[src/rtl/dmem_arb_pkg.sv]
// dmem_arb_pkg: shared constants and the response record for dmem_arbiter.
package dmem_arb_pkg;

  localparam logic PORT_C = 1'b0;
  localparam logic PORT_D = 1'b1;

  localparam int unsigned DMEM_BYTES        = 4096;
  localparam int unsigned DEFAULT_ADDR_BITS = $clog2(DMEM_BYTES);

  typedef struct packed {
    logic vld;
    logic id;
    logic is_load;
    logic err;
  } rsp_t;

endpackage

[src/rtl/dmem_arbiter_if.sv]
// dmem_arbiter_if: one requester's valid/ready request channel plus its
// response pulse. master = requester side, slave = arbiter side.
interface dmem_arbiter_if;

  logic        req_valid;
  logic        req_ready;
  logic        req_we;
  logic [31:0] req_addr;
  logic [31:0] req_wdata;
  logic [3:0]  req_wstrb;
  logic        resp_valid;
  logic [31:0] resp_rdata;
  logic        resp_err;

  modport master (
    output req_valid, req_we, req_addr, req_wdata, req_wstrb,
    input  req_ready, resp_valid, resp_rdata, resp_err
  );

  modport slave (
    input  req_valid, req_we, req_addr, req_wdata, req_wstrb,
    output req_ready, resp_valid, resp_rdata, resp_err
  );

endinterface

[src/rtl/dmem_arbiter_arb2_pick.sv]
// arb2_pick: combinational two-way grant. req[0] is port C, req[1] is port D.
// On conflict prio selects the winner (0 = C, 1 = D); gnt is one-hot or zero.
module arb2_pick (
  input  logic [1:0] req,
  input  logic       prio,
  output logic [1:0] gnt
);

  // Pass a lone request straight through, resolve a conflict by prio.
  always_comb begin
    gnt = '0;
    if (req[0] && req[1]) begin
      gnt = prio ? 2'b10 : 2'b01;
    end else begin
      gnt = req;
    end
  end

endmodule

[src/rtl/dmem_arbiter.sv]
// dmem_arbiter: shares the single-ported data_mem between the core (port C)
// and a DMA/loader (port D). One accept per cycle, memory strobes in the
// accept cycle, one in-order response exactly one cycle later. Out-of-range
// addresses are answered with err and never reach memory.
// Build option: define DMEM_ARB_RR_EN for round-robin arbitration; otherwise
// fixed priority with C first.
module dmem_arbiter
  import dmem_arb_pkg::*;
#(
  parameter int unsigned ADDR_BITS = DEFAULT_ADDR_BITS
) (
  input  logic           clk,
  input  logic           rst,
  dmem_arbiter_if.slave  c,
  dmem_arbiter_if.slave  d,
  output logic           mem_re,
  output logic [31:0]    mem_raddr,
  output logic           mem_we,
  output logic [31:0]    mem_waddr,
  output logic [31:0]    mem_wdata,
  output logic [3:0]     mem_wstrb,
  input  logic [31:0]    mem_rdata
);

  logic [1:0]  req;
  logic [1:0]  gnt;
  logic        prio;
  logic        accept;
  logic        sel;
  logic        sel_we;
  logic [31:0] sel_addr;
  logic [31:0] sel_wdata;
  logic [3:0]  sel_wstrb;
  logic        in_range;
  rsp_t        rsp;
  logic        resp_live;
  logic [31:0] resp_data;

  // Reset masks the requests so no ready or strobe can appear while rst is high.
  assign req = {d.req_valid, c.req_valid} & {2{~rst}};

`ifdef DMEM_ARB_RR_EN
  logic last_grant;

  // Remember the most recent winner; reset as if D went last so C is favoured.
  always_ff @(posedge clk) begin
    if (rst) begin
      last_grant <= PORT_D;
    end else if (accept) begin
      last_grant <= gnt[1];
    end
  end

  assign prio = ~last_grant;
`else
  assign prio = PORT_C;
`endif

  arb2_pick u_pick (
    .req  (req),
    .prio (prio),
    .gnt  (gnt)
  );

  assign accept      = |gnt;
  assign sel         = gnt[1];
  assign c.req_ready = gnt[0];
  assign d.req_ready = gnt[1];

  // Steer the granted port's request fields onto a single request path.
  always_comb begin
    sel_we    = c.req_we;
    sel_addr  = c.req_addr;
    sel_wdata = c.req_wdata;
    sel_wstrb = c.req_wstrb;
    if (sel == PORT_D) begin
      sel_we    = d.req_we;
      sel_addr  = d.req_addr;
      sel_wdata = d.req_wdata;
      sel_wstrb = d.req_wstrb;
    end
  end

  assign in_range = (sel_addr >> ADDR_BITS) == 32'd0;

  // Drive exactly one memory port for an accepted in-range request, none otherwise.
  always_comb begin
    mem_re    = 1'b0;
    mem_raddr = '0;
    mem_we    = 1'b0;
    mem_waddr = '0;
    mem_wdata = '0;
    mem_wstrb = '0;
    if (accept && in_range) begin
      if (sel_we) begin
        mem_we    = 1'b1;
        mem_waddr = sel_addr;
        mem_wdata = sel_wdata;
        mem_wstrb = sel_wstrb;
      end else begin
        mem_re    = 1'b1;
        mem_raddr = sel_addr;
      end
    end
  end

  // Capture who gets answered next cycle; idle cycles clear it so responses pulse.
  always_ff @(posedge clk) begin
    if (rst) begin
      rsp <= '0;
    end else if (accept) begin
      rsp.vld     <= 1'b1;
      rsp.id      <= sel;
      rsp.is_load <= ~sel_we;
      rsp.err     <= ~in_range;
    end else begin
      rsp <= '0;
    end
  end

  // A response falling in a reset cycle is dropped rather than delayed.
  assign resp_live = rsp.vld & ~rst;
  assign resp_data = (rsp.is_load && !rsp.err) ? mem_rdata : '0;

  assign c.resp_valid = resp_live & (rsp.id == PORT_C);
  assign c.resp_rdata = c.resp_valid ? resp_data : '0;
  assign c.resp_err   = c.resp_valid & rsp.err;

  assign d.resp_valid = resp_live & (rsp.id == PORT_D);
  assign d.resp_rdata = d.resp_valid ? resp_data : '0;
  assign d.resp_err   = d.resp_valid & rsp.err;

endmodule
[src/flat_wrapper.sv]
// flat-port wrapper written by rule: the top's interface ports become plain ports
module dmem_arbiter_flat import dmem_arb_pkg::*;
#(
  parameter int unsigned ADDR_BITS = DEFAULT_ADDR_BITS
)
  (clk, rst, mem_re, mem_raddr, mem_we, mem_waddr, mem_wdata, mem_wstrb, mem_rdata, c_req_valid, c_req_we, c_req_addr, c_req_wdata, c_req_wstrb, c_req_ready, c_resp_valid, c_resp_rdata, c_resp_err, d_req_valid, d_req_we, d_req_addr, d_req_wdata, d_req_wstrb, d_req_ready, d_resp_valid, d_resp_rdata, d_resp_err);
  dmem_arbiter_if c_i ();
  dmem_arbiter_if d_i ();
  input  logic clk;
  input  logic rst;
  output logic mem_re;
  output logic [31:0] mem_raddr;
  output logic mem_we;
  output logic [31:0] mem_waddr;
  output logic [31:0] mem_wdata;
  output logic [3:0] mem_wstrb;
  input  logic [31:0] mem_rdata;
  input wire logic [$bits(c_i.req_valid)-1:0] c_req_valid;
  input wire logic [$bits(c_i.req_we)-1:0] c_req_we;
  input wire logic [$bits(c_i.req_addr)-1:0] c_req_addr;
  input wire logic [$bits(c_i.req_wdata)-1:0] c_req_wdata;
  input wire logic [$bits(c_i.req_wstrb)-1:0] c_req_wstrb;
  output wire logic [$bits(c_i.req_ready)-1:0] c_req_ready;
  output wire logic [$bits(c_i.resp_valid)-1:0] c_resp_valid;
  output wire logic [$bits(c_i.resp_rdata)-1:0] c_resp_rdata;
  output wire logic [$bits(c_i.resp_err)-1:0] c_resp_err;
  input wire logic [$bits(d_i.req_valid)-1:0] d_req_valid;
  input wire logic [$bits(d_i.req_we)-1:0] d_req_we;
  input wire logic [$bits(d_i.req_addr)-1:0] d_req_addr;
  input wire logic [$bits(d_i.req_wdata)-1:0] d_req_wdata;
  input wire logic [$bits(d_i.req_wstrb)-1:0] d_req_wstrb;
  output wire logic [$bits(d_i.req_ready)-1:0] d_req_ready;
  output wire logic [$bits(d_i.resp_valid)-1:0] d_resp_valid;
  output wire logic [$bits(d_i.resp_rdata)-1:0] d_resp_rdata;
  output wire logic [$bits(d_i.resp_err)-1:0] d_resp_err;
  assign c_i.req_valid = c_req_valid;
  assign c_i.req_we = c_req_we;
  assign c_i.req_addr = c_req_addr;
  assign c_i.req_wdata = c_req_wdata;
  assign c_i.req_wstrb = c_req_wstrb;
  assign c_req_ready = c_i.req_ready;
  assign c_resp_valid = c_i.resp_valid;
  assign c_resp_rdata = c_i.resp_rdata;
  assign c_resp_err = c_i.resp_err;
  assign d_i.req_valid = d_req_valid;
  assign d_i.req_we = d_req_we;
  assign d_i.req_addr = d_req_addr;
  assign d_i.req_wdata = d_req_wdata;
  assign d_i.req_wstrb = d_req_wstrb;
  assign d_req_ready = d_i.req_ready;
  assign d_resp_valid = d_i.resp_valid;
  assign d_resp_rdata = d_i.resp_rdata;
  assign d_resp_err = d_i.resp_err;
  dmem_arbiter #(.ADDR_BITS(ADDR_BITS)) u_core (.clk(clk), .rst(rst), .c(c_i), .d(d_i), .mem_re(mem_re), .mem_raddr(mem_raddr), .mem_we(mem_we), .mem_waddr(mem_waddr), .mem_wdata(mem_wdata), .mem_wstrb(mem_wstrb), .mem_rdata(mem_rdata));
endmodule
[config.mk]
export PLATFORM = ihp-sg13g2
export DESIGN_NAME = dmem_arbiter_flat
export DESIGN_NICKNAME = d
export VERILOG_FILES = /design/src/rtl/dmem_arb_pkg.sv /design/src/rtl/dmem_arbiter_if.sv /design/src/rtl/dmem_arbiter_arb2_pick.sv /design/src/rtl/dmem_arbiter.sv /design/src/flat_wrapper.sv
export SDC_FILE = /design/constraint.sdc
export NUM_CORES = 1
export LEC_CHECK = 0
export BUFFER_PORTS_ARGS = -buffer_cell sg13g2_buf_2
export CORE_MARGIN = 20
export CORE_UTILIZATION = 34
export CTS_BUF_LIST = sg13g2_buf_4
export CTS_CLUSTER_SIZE = 8
export DETAILED_ROUTE_END_ITERATION = 10
export PLACE_DENSITY = 0.86
export SLEW_MARGIN = 20
export SYNTH_ARGS = -nofsm -noshare
export SYNTH_HDL_FRONTEND = slang
export SYNTH_SLANG_ARGS = --single-unit
export TNS_END_PERCENT = 1
[constraint.sdc]
create_clock -name clk -period 1.2 [get_ports clk]
set_clock_uncertainty 0.05 [all_clocks]
set_input_delay 0.12 -clock clk [delete_from_list [all_inputs] [get_ports clk]]
set_output_delay 0.12 -clock clk [all_outputs]
set_load 0.01 [all_outputs]
==> results.json, run 1 <==
{
  "period_needed_ns": 1.33,
  "fin_ws_ns": -0.134,
  "crit_slowest_cell": "a21o_2",
  "peakVddDrop_mv": 1.40,
  "synthCells": 321,
  "pre_cts_ws_ns": -0.228,
  "max_stage_delay_ns": 0.18,
  "cts-root-buf": "buf_4",
  "dr.pass1.iters": 4,
  "cp-startpoint": "c_req_addr[20]",
  "cp_max_fo": 8,
  "cap_viol_max_count": 0,
  "drive_gt1_share_pct": 54.9,
  "initial_core_util_pct": 36.3,
  "diodes": 0,
  "grt_pass1_vias": 3452,
  "vias": 3534,
  "fmax_ghz": 0.750,
  "maxSlewHeadroom_pct": 93.6,
  "drt-initial-drc-count": 307,
  "grt_remaining_overflow": 0,
  "cts_buffer_depth": 2,
  "rsz0062_at_grt": "yes",
  "ys_seq_area_share_pct": 5.30,
  "cp-start-kind": "primary input",
  "slew_viol_final": 0,
  "numCtsBuffers": 3,
  "p_leak_nw": 257,
  "clock-sinks": 4,
  "critPathBufInv": 4,
  "hold_viol": 0,
  "port_buffers": 305,
  "gp_congestion": 0.685,
  "setup_violations": 62,
  "antenna_found_initial": 0,
  "tns_ns": -4.90,
  "total_power_w": 0.000877,
  "violations": "negative setup slack",
  "crit_type": "in -> out",
  "largest-register": "u_core.rsp",
  "syn_area_sq_mm": 0.00370,
  "layout_commonest_cell": "buf_2",
  "rows": 26,
  "post-route-drc-count": 0,
  "tap_cells": 0,
  "largest_reg_flops": 4,
  "htreeDepth": 1,
  "place_hpwl_mm": 18.3,
  "vias_per_cell": 5.29,
  "grt_max_degree": 9,
  "critPathTopFamily": "simple AND/OR/NAND/NOR gates",
  "worstHoldStart": "c_req_valid",
  "fin_nets": 844,
  "synth-seq-cells": 4,
  "holdBufCountCts": 0,
  "layout_common_cells": "buf_2, nor2_1, and4_1, mux2_1, tielo",
  "holdCritPathClass": "in -> reg",
  "required_ns": 1.03,
  "finalCritPeriodShare_pct": 111,
  "status": "complete, but fails checks",
  "tightest_slew_ns": 0.159,
  "power.density_mw_per_mm2": 120,
  "path_clk_slew_ns": 0.03,
  "critPathCaptureType": "primary output",
  "die_w_microns": 144,
  "grt_pass1_wl_mm": 28.8,
  "areaGrowthSynthToFinish_pct": 98.3,
  "wire_per_inst_microns": 33.0,
  "cts_tree": "done",
  "ioPinCount": 346,
  "avgSynthCellArea_sq_um": 11.5,
  "drv_fanout": 0,
  "track_usage_pct": 12.8,
  "core_area_sq_mm": 0.0102,
  "critical_path.cell_chain": "buf_2 > nor4_2 > nand2_1 > nor4_2 > a21o_2 > buf_8 > buf_8 > and4_1 > buf_2",
  "crit_arrival_ns": 1.16,
  "top_regs": "u_core.rsp x4",
  "dieArea_sq_mm": 0.0208,
  "die_h_microns": 144,
  "ant_nets": 0,
  "ys_warn_count": 1,
  "synth_cell_types": 22,
  "drt-total-wl_mm": 22.0
}
## cell usage after synthesis
master / number / area, sq um
nand2_1: 35 / 254
dfrbpq_1: 4 / 196
nor4_1: 10 / 109
tielo: 1 / 7.26
buf_2: 4 / 36.3
nor2_1: 68 / 494
and4_1: 49 / 711
nor2b_1: 2 / 18.1
nor2_2: 1 / 10.9
and2_1: 2 / 18.1
buf_8: 10 / 236
or4_1: 1 / 14.5
nand2b_1: 1 / 9.07
inv_1: 5 / 27.2
inv_4: 1 / 10.9
a21o_1: 2 / 25.4
nor3_1: 1 / 9.07
mux2_1: 49 / 889
buf_1: 60 / 435
nor3_2: 1 / 16.3
tiehi: 1 / 7.26
and3_1: 13 / 165
## per-stage QoR
step | cell area, sq um | hold slack (ns) | cells | util [%]
final | 7340 | 0.107 | 668 | 72.0
after CTS | 7140 | 0.120 | 668 | 70.0
after global placement | 6730 | 0.274 | 661 | 66.0
after floorplan | 4000 | 0.128 | 363 | -
after global routing | 7340 | 0.111 | 668 | 72.0
after detailed placement | 6730 | 0.285 | 662 | 66.1
## power by group
group,total [W],switching (W),internal [W]
Sequential,0.000189,0.00000182,0.000188
Clock,0.000130,0.0000391,0.0000907
Combinational,0.000558,0.000249,0.000309
## cells by family after synthesis
family | Yosys count | share of synthesized area [%]
and+or+nand+nor | 184 | 49.4
other | 2 | 0.392
muxes | 49 | 24.0
AOI/OAI and AO/OA | 2 | 0.687
buffers and inverters | 80 | 20.2
DFF | 4 | 5.30
## area by class of cell
cell class                 count  area [sq um]
fill                         456          2850
tie                           44           319
inverter                       6          50.8
multi-input combinational    235          2840
sequential                     4           196
timing repair buffer         376          3890
clock buffer                   3          43.5
## worst min-delay path, cell delays in order
cell and delay [ns]:
buf_8 0.05, buf_1 0.07, nor3_1 0.04
## per-layer routing
| layer | share of wire (%) | wire (microns) | global-route usage [%] |
|---|---|---|---|
| Metal5 | 0.059 | 13 | 0 |
| Metal4 | 4.2 | 925 | 0.132 |
| Metal3 | 47 | 10300 | 21.6 |
| Metal2 | 49 | 10800 | 30.3 |
## what timing repair did
| action | 4_1_cts | 5_1_grt |
|---|---|---|
| setup buffers | 3 | 0 |
| pin swaps | 16 | 8 |
| resized for setup | 41 | 20 |
| endpoints found under the setup margin | 63 | 100 |
## final timing paths
path                  cells after the start  slack (ns)            end
worst max-delay path                      9       -0.13  mem_wdata[11]
worst min-delay path                      3        0.11  u_core.rsp[2]
Note: power is estimated with default switching activity, not from simulation.
==> run 2: changes to the inputs <==
--- a/config.mk
+++ b/config.mk
@@ -6,6 +6,7 @@
 export NUM_CORES = 1
 export LEC_CHECK = 0
 export BUFFER_PORTS_ARGS = -buffer_cell sg13g2_buf_2
+export CORE_ASPECT_RATIO = 1.25
 export CORE_MARGIN = 20
 export CORE_UTILIZATION = 34
 export CTS_BUF_LIST = sg13g2_buf_4
==> run 2 against run 1 <==
The flow still finishes with violations (negative setup slack). Sequential share of layout area hardly changed. First-iteration DRC count fell by 24%. Core utilization down 2.6 points. Die area is 0.25% higher. Design area barely moved. Combinational power grew 2%. Routed wire length is 5.1% lower. Setup slack lost 0.030 ns. Non-clock buffer count increased by 11. Global-route usage decreased by 0.21 points. Count of clock-buffer cells in the layout unchanged. Critical path type unchanged. Critical endpoint is now mem_wdata[22].
==> results.json, run 2 (synthesized netlist as in run 1, its figures left out) <==
{
  "drive_gt1_share_pct": 55.8,
  "drt-initial-drc-count": 234,
  "diodes": 0,
  "cts_buffer_depth": 2,
  "p_leak_nw": 273,
  "crit_slowest_cell": "nor4_1",
  "cp_max_fo": 7,
  "whs_endpoint": "u_core.rsp[2]",
  "design_area_sq_mm": 0.00733,
  "cts_tree": "done",
  "areaGrowthSynthToFinish_pct": 98.2,
  "core_area_sq_mm": 0.0106,
  "layout_commonest_cell": "buf_2",
  "tightest_slew_ns": 0.171,
  "post-route-drc-count": 0,
  "fmax_ghz": 0.733,
  "numCtsBuffers": 3,
  "grt_remaining_overflow": 0,
  "critPathMostFrequentCell": "buf_2",
  "crit_arrival_ns": 1.19,
  "holdBufCountCts": 0,
  "place_hpwl_mm": 17.8,
  "slew_viol_final": 0,
  "drt-total-wl_mm": 20.9,
  "place_area_sq_mm": 0.00678,
  "hold-path-cell-count": 3,
  "cp-start-kind": "primary input",
  "cap_viol_max_count": 0,
  "critical_path.cell_chain": "buf_2 > nor4_1 > nand2_1 > nor4_2 > a21o_2 > buf_8 > buf_2 > and4_1 > buf_2",
  "layout_common_cells": "buf_2, nor2_1, and4_1, mux2_1, tielo",
  "vias": 3533,
  "drv_fanout": 0,
  "pwr-share-comb_pct": 64.3,
  "critPathBufInv": 4,
  "finalCritPeriodShare_pct": 114,
  "swShare_pct": 31.5,
  "intPower_w": 0.000608,
  "tap_cells": 0,
  "track_usage_pct": 12.6,
  "critPathTopFamily": "simple AND/OR/NAND/NOR gates",
  "required_ns": 1.03,
  "grt_pass1_vias": 3416,
  "antenna_found_initial": 0,
  "max_stage_delay_ns": 0.17,
  "clockPowerShare_pct": 14.5,
  "seq_power_share_pct": 21.3,
  "clock-sinks": 4,
  "power.density_mw_per_mm2": 121,
  "crit_type": "in -> out",
  "top_regs": "u_core.rsp x4",
  "rows": 30,
  "worstHoldStart": "c_req_valid",
  "maxSlewHeadroom_pct": 93.2,
  "switchingPower_w": 0.000280,
  "die_w_microns": 133,
  "grt_max_degree": 9,
  "htreeDepth": 1,
  "fin_nets": 855,
  "period_needed_ns": 1.36,
  "port_buffers": 305,
  "ant_nets": 0,
  "dieArea_sq_mm": 0.0209,
  "hold_viol": 0,
  "status": "complete, but fails checks",
  "violations": "negative setup slack",
  "cts-root-buf": "buf_4",
  "initial_core_util_pct": 35.0,
  "die_h_microns": 157,
  "rsz0062_at_grt": "yes",
  "holdCritPathClass": "in -> reg",
  "largest_reg_flops": 4,
  "dr.pass1.iters": 4,
  "peakVddDrop_mv": 1.75,
  "pre_cts_ws_ns": -0.245,
  "wire_per_inst_microns": 30.8,
  "vias_per_cell": 5.20,
  "grt_pass1_wl_mm": 27.9,
  "largest-register": "u_core.rsp",
  "setup_violations": 62,
  "critPathCaptureType": "primary output",
  "ioPinCount": 346,
  "path_clk_slew_ns": 0.03,
  "gp_congestion": 0.681,
  "fin_ws_ns": -0.164,
  "hold_ws_ns": 0.104
}
## run 2: cell count changes in the layout (fill, tap and decap cells not counted), sizes merged
cell	before	now
buf	379	390
## run 2: area by class of cell
type | instances | area [sq um]
multi-input combinational | 235 | 2820
tie | 44 | 319
inverter | 6 | 45.4
fill | 523 | 3230
timing repair buffer | 387 | 3910
sequential | 4 | 196
clock buffer | 3 | 43.5
## run 2: layer usage
metal	wire length (microns)	GRT usage [%]	vias up	part of all wire, %
Metal1	-	-	1751	-
Metal2	10000	29.8	1636	48
Metal3	10100	21.0	144	48
Metal4	771	0.556	2	3.7
Metal5	4	0	-	0.019
## run 2: power groups by stage
stage / registers, W / clock network (W) / logic [W]
after global placement: 0.000190 / 0 / 0.000468
after CTS: 0.000189 / 0.000130 / 0.000525
final: 0.000189 / 0.000128 / 0.000571
after floorplan: 0.000190 / 0 / 0.000238
after global routing: 0.000189 / 0.000140 / 0.000608
after detailed placement: 0.000190 / 0 / 0.000485
## run 2: worst max-delay path by stage
stage / end / slack (ns) / depth (start not counted) / startpoint
6_report: mem_wdata[22] / -0.16 / 9 / c_req_addr[20]
5_1_grt: mem_wdata[19] / -0.21 / 9 / c_req_addr[20]
4_1_cts: mem_raddr[2] / -0.13 / 9 / d_req_valid
3_5_place_dp: mem_wdata[29] / -0.24 / 8 / c_req_valid
3_3_place_gp: mem_wdata[30] / -0.15 / 8 / d_req_addr[14]
2_1_floorplan: mem_raddr[10] / 0.09 / 6 / c_req_valid
## run 2: worst min-delay path, delay by kind of cell
family        cells  cell delay (ns)
buf+inv           2             0.12
simple gates      1             0.04
## run 2: stage by stage
step,TNS (ns),instances,util (%),power (W)
after global placement,-6.98,667,64.1,0.000658
after detailed placement,-9.45,668,64.2,0.000676
final,-7.91,679,69.5,0.000889
after CTS,-6.07,676,67.7,0.000845
after global routing,-10.58,679,69.5,0.000937
after floorplan,0,363,-,0.000428
## run 2: timing repair
action,in CTS,in global routing
setup buffers,5,4
endpoints found under the hold margin,0,0
gates cloned,0,0
setup endpoints to repair,65,104
pin swaps,22,8
gates resized for setup,41,24
==> run 3: changes to the inputs <==
--- a/config.mk
+++ b/config.mk
@@ -12,7 +12,7 @@
 export CTS_BUF_LIST = sg13g2_buf_4
 export CTS_CLUSTER_SIZE = 8
 export DETAILED_ROUTE_END_ITERATION = 10
-export PLACE_DENSITY = 0.86
+export PLACE_DENSITY = 0.84
 export SLEW_MARGIN = 20
 export SYNTH_ARGS = -nofsm -noshare
 export SYNTH_HDL_FRONTEND = slang
==> run 3 against run 2 <==
The run still ends with negative setup slack unresolved. Setup slack worse by 0.031 ns. Sequential share of layout area about the same. Routed wire length is 4.5% higher. Cell count is 1.9% lower. Combinational power is essentially flat. Sequential power about the same. Design area increased by 1.5%. First-iteration DRC count increased by 11%. Clock power about the same. Die area did not move. Critical path depth up 1. Hold slack improved by 0.0018 ns. Largest cell class unchanged.
==> results.json, run 3 (synthesized netlist as in run 1, its figures left out) <==
{
  "numCtsBuffers": 3,
  "wire_per_inst_microns": 32.8,
  "grt_pass1_wl_mm": 28.3,
  "whs_endpoint": "u_core.rsp[2]",
  "drt-initial-drc-count": 259,
  "core_area_sq_mm": 0.0106,
  "cts_tree": "done",
  "post-route-drc-count": 0,
  "port_buffers": 305,
  "holdCritPathClass": "in -> reg",
  "status": "complete, but fails checks",
  "path_clk_slew_ns": 0.03,
  "fin_nets": 842,
  "initial_core_util_pct": 35.0,
  "antenna_found_initial": 0,
  "drv_fanout": 0,
  "rsz0062_at_grt": "yes",
  "routedLengthmetal2_mm": 9.85,
  "ant_nets": 0,
  "cap_viol_max_count": 0,
  "ioPinCount": 346,
  "peakVddDrop_mv": 2.57,
  "grt_max_degree": 9,
  "clock-sinks": 4,
  "rows": 30,
  "dieArea_sq_mm": 0.0209,
  "gp_congestion": 0.680,
  "place_hpwl_mm": 18.2,
  "fmax_ghz": 0.717,
  "hold_viol": 0,
  "htreeDepth": 1,
  "tns_ns": -8.92,
  "setup_violations": 62,
  "worstHoldStart": "c_req_valid",
  "pre_cts_ws_ns": -0.289,
  "metal3_length_mm": 10.5,
  "holdBufCountCts": 0,
  "period_needed_ns": 1.39,
  "tap_cells": 0,
  "p_leak_nw": 273,
  "track_usage_pct": 12.8,
  "areaGrowthSynthToFinish_pct": 101,
  "hold-path-cell-count": 3,
  "crit_type": "in -> out",
  "finalCritPeriodShare_pct": 116,
  "cts-root-buf": "buf_4",
  "critPathCaptureType": "primary output",
  "drt-total-wl_mm": 21.8,
  "vias": 3574,
  "layout_common_cells": "buf_2, nor2_1, and4_1, mux2_1, tielo",
  "cp-start-kind": "primary input",
  "crit_arrival_ns": 1.22,
  "fin_ws_ns": -0.194,
  "grt_remaining_overflow": 0,
  "die_w_microns": 133,
  "top_regs": "u_core.rsp x4",
  "wl_metal4_mm": 1.52,
  "cts_buffer_depth": 2,
  "maxSlewHeadroom_pct": 92.9,
  "violations": "negative setup slack",
  "grt_pass1_vias": 3440,
  "die_h_microns": 157,
  "drive_gt1_share_pct": 56.2,
  "power.density_mw_per_mm2": 119,
  "diodes": 0,
  "largest-register": "u_core.rsp",
  "dr.pass1.iters": 4,
  "cp_max_fo": 7,
  "layout_commonest_cell": "buf_2",
  "largest_reg_flops": 4,
  "slew_viol_final": 0,
  "tightest_slew_ns": 0.179,
  "vias_per_cell": 5.37,
  "required_ns": 1.03
}
run 3: cell types whose count changed in the layout (fill, tap and decap cells not counted), moves of 2 or more:
cell / previous run / this run
buf_8: 22 / 25
buf_16: 2 / 6
buf_4: 12 / 14
nand2_1: 35 / 33
buf_1: 24 / 19
buf_2: 330 / 313
nand2_2: 0 / 2
run 3: report_power, final:
| part | switching [W] | internal, W |
|---|---|---|
| Combinational | 0.000245 | 0.000324 |
| Sequential | 0.00000177 | 0.000188 |
| Clock | 0.0000363 | 0.0000906 |
run 3: worst max-delay path, stage by stage:
cell	delay [ns]
buf_8	0.06
nor4_2	0.19
nand2_2	0.09
nor4_2	0.15
a21o_2	0.14
buf_8	0.10
buf_16	0.07
buf_8	0.06
and4_1	0.14
buf_2	0.09
run 3: through the flow:
| stage | cell area (sq um) | hold slack, ns | power (W) | std cells | utilization, % |
|---|---|---|---|---|---|
| floorplan | 4000 | 0.128 | 0.000428 | 363 | - |
| global placement | 6800 | 0.277 | 0.000674 | 657 | 64.4 |
| detailed placement | 6820 | 0.280 | 0.000691 | 659 | 64.6 |
| CTS | 7200 | 0.105 | 0.000838 | 666 | 68.2 |
| global route | 7440 | 0.122 | 0.000933 | 666 | 70.5 |
| finish | 7440 | 0.106 | 0.000886 | 666 | 70.5 |
run 3: repair_timing:
| action | CTS | global route |
|---|---|---|
| pin swaps | 12 | 7 |
| gates cloned | 0 | 0 |
| gates resized for setup | 32 | 29 |
| setup buffers | 4 | 1 |
| endpoints found under the setup margin | 69 | 109 |
run 3: worst max path at each step:
stage	from	end	slack (ns)
after floorplan	c_req_valid	mem_raddr[10]	0.09
after global placement	d_req_addr[22]	mem_wdata[29]	-0.12
after detailed placement	c_req_addr[28]	mem_waddr[4]	-0.29
after CTS	d_req_valid	mem_waddr[4]	-0.16
after global routing	c_req_addr[20]	mem_waddr[4]	-0.25
final	c_req_addr[22]	mem_wdata[3]	-0.19
run 3: layout make-up:
cell class                 count  area, sq um
clock buffer                   3         43.5
multi-input combinational    235         2840
tie                           44          319
timing repair buffer         374         4000
inverter                       6         45.4
fill                         513         3120
sequential                     4          196
run 3: metal layers:
metal,GRT usage [%],up-vias,share of wire [%]
Metal1,-,1733,-
Metal2,30.4,1627,45
Metal3,21.1,212,48
Metal4,0.880,2,6.9
Metal5,0,-,0.064
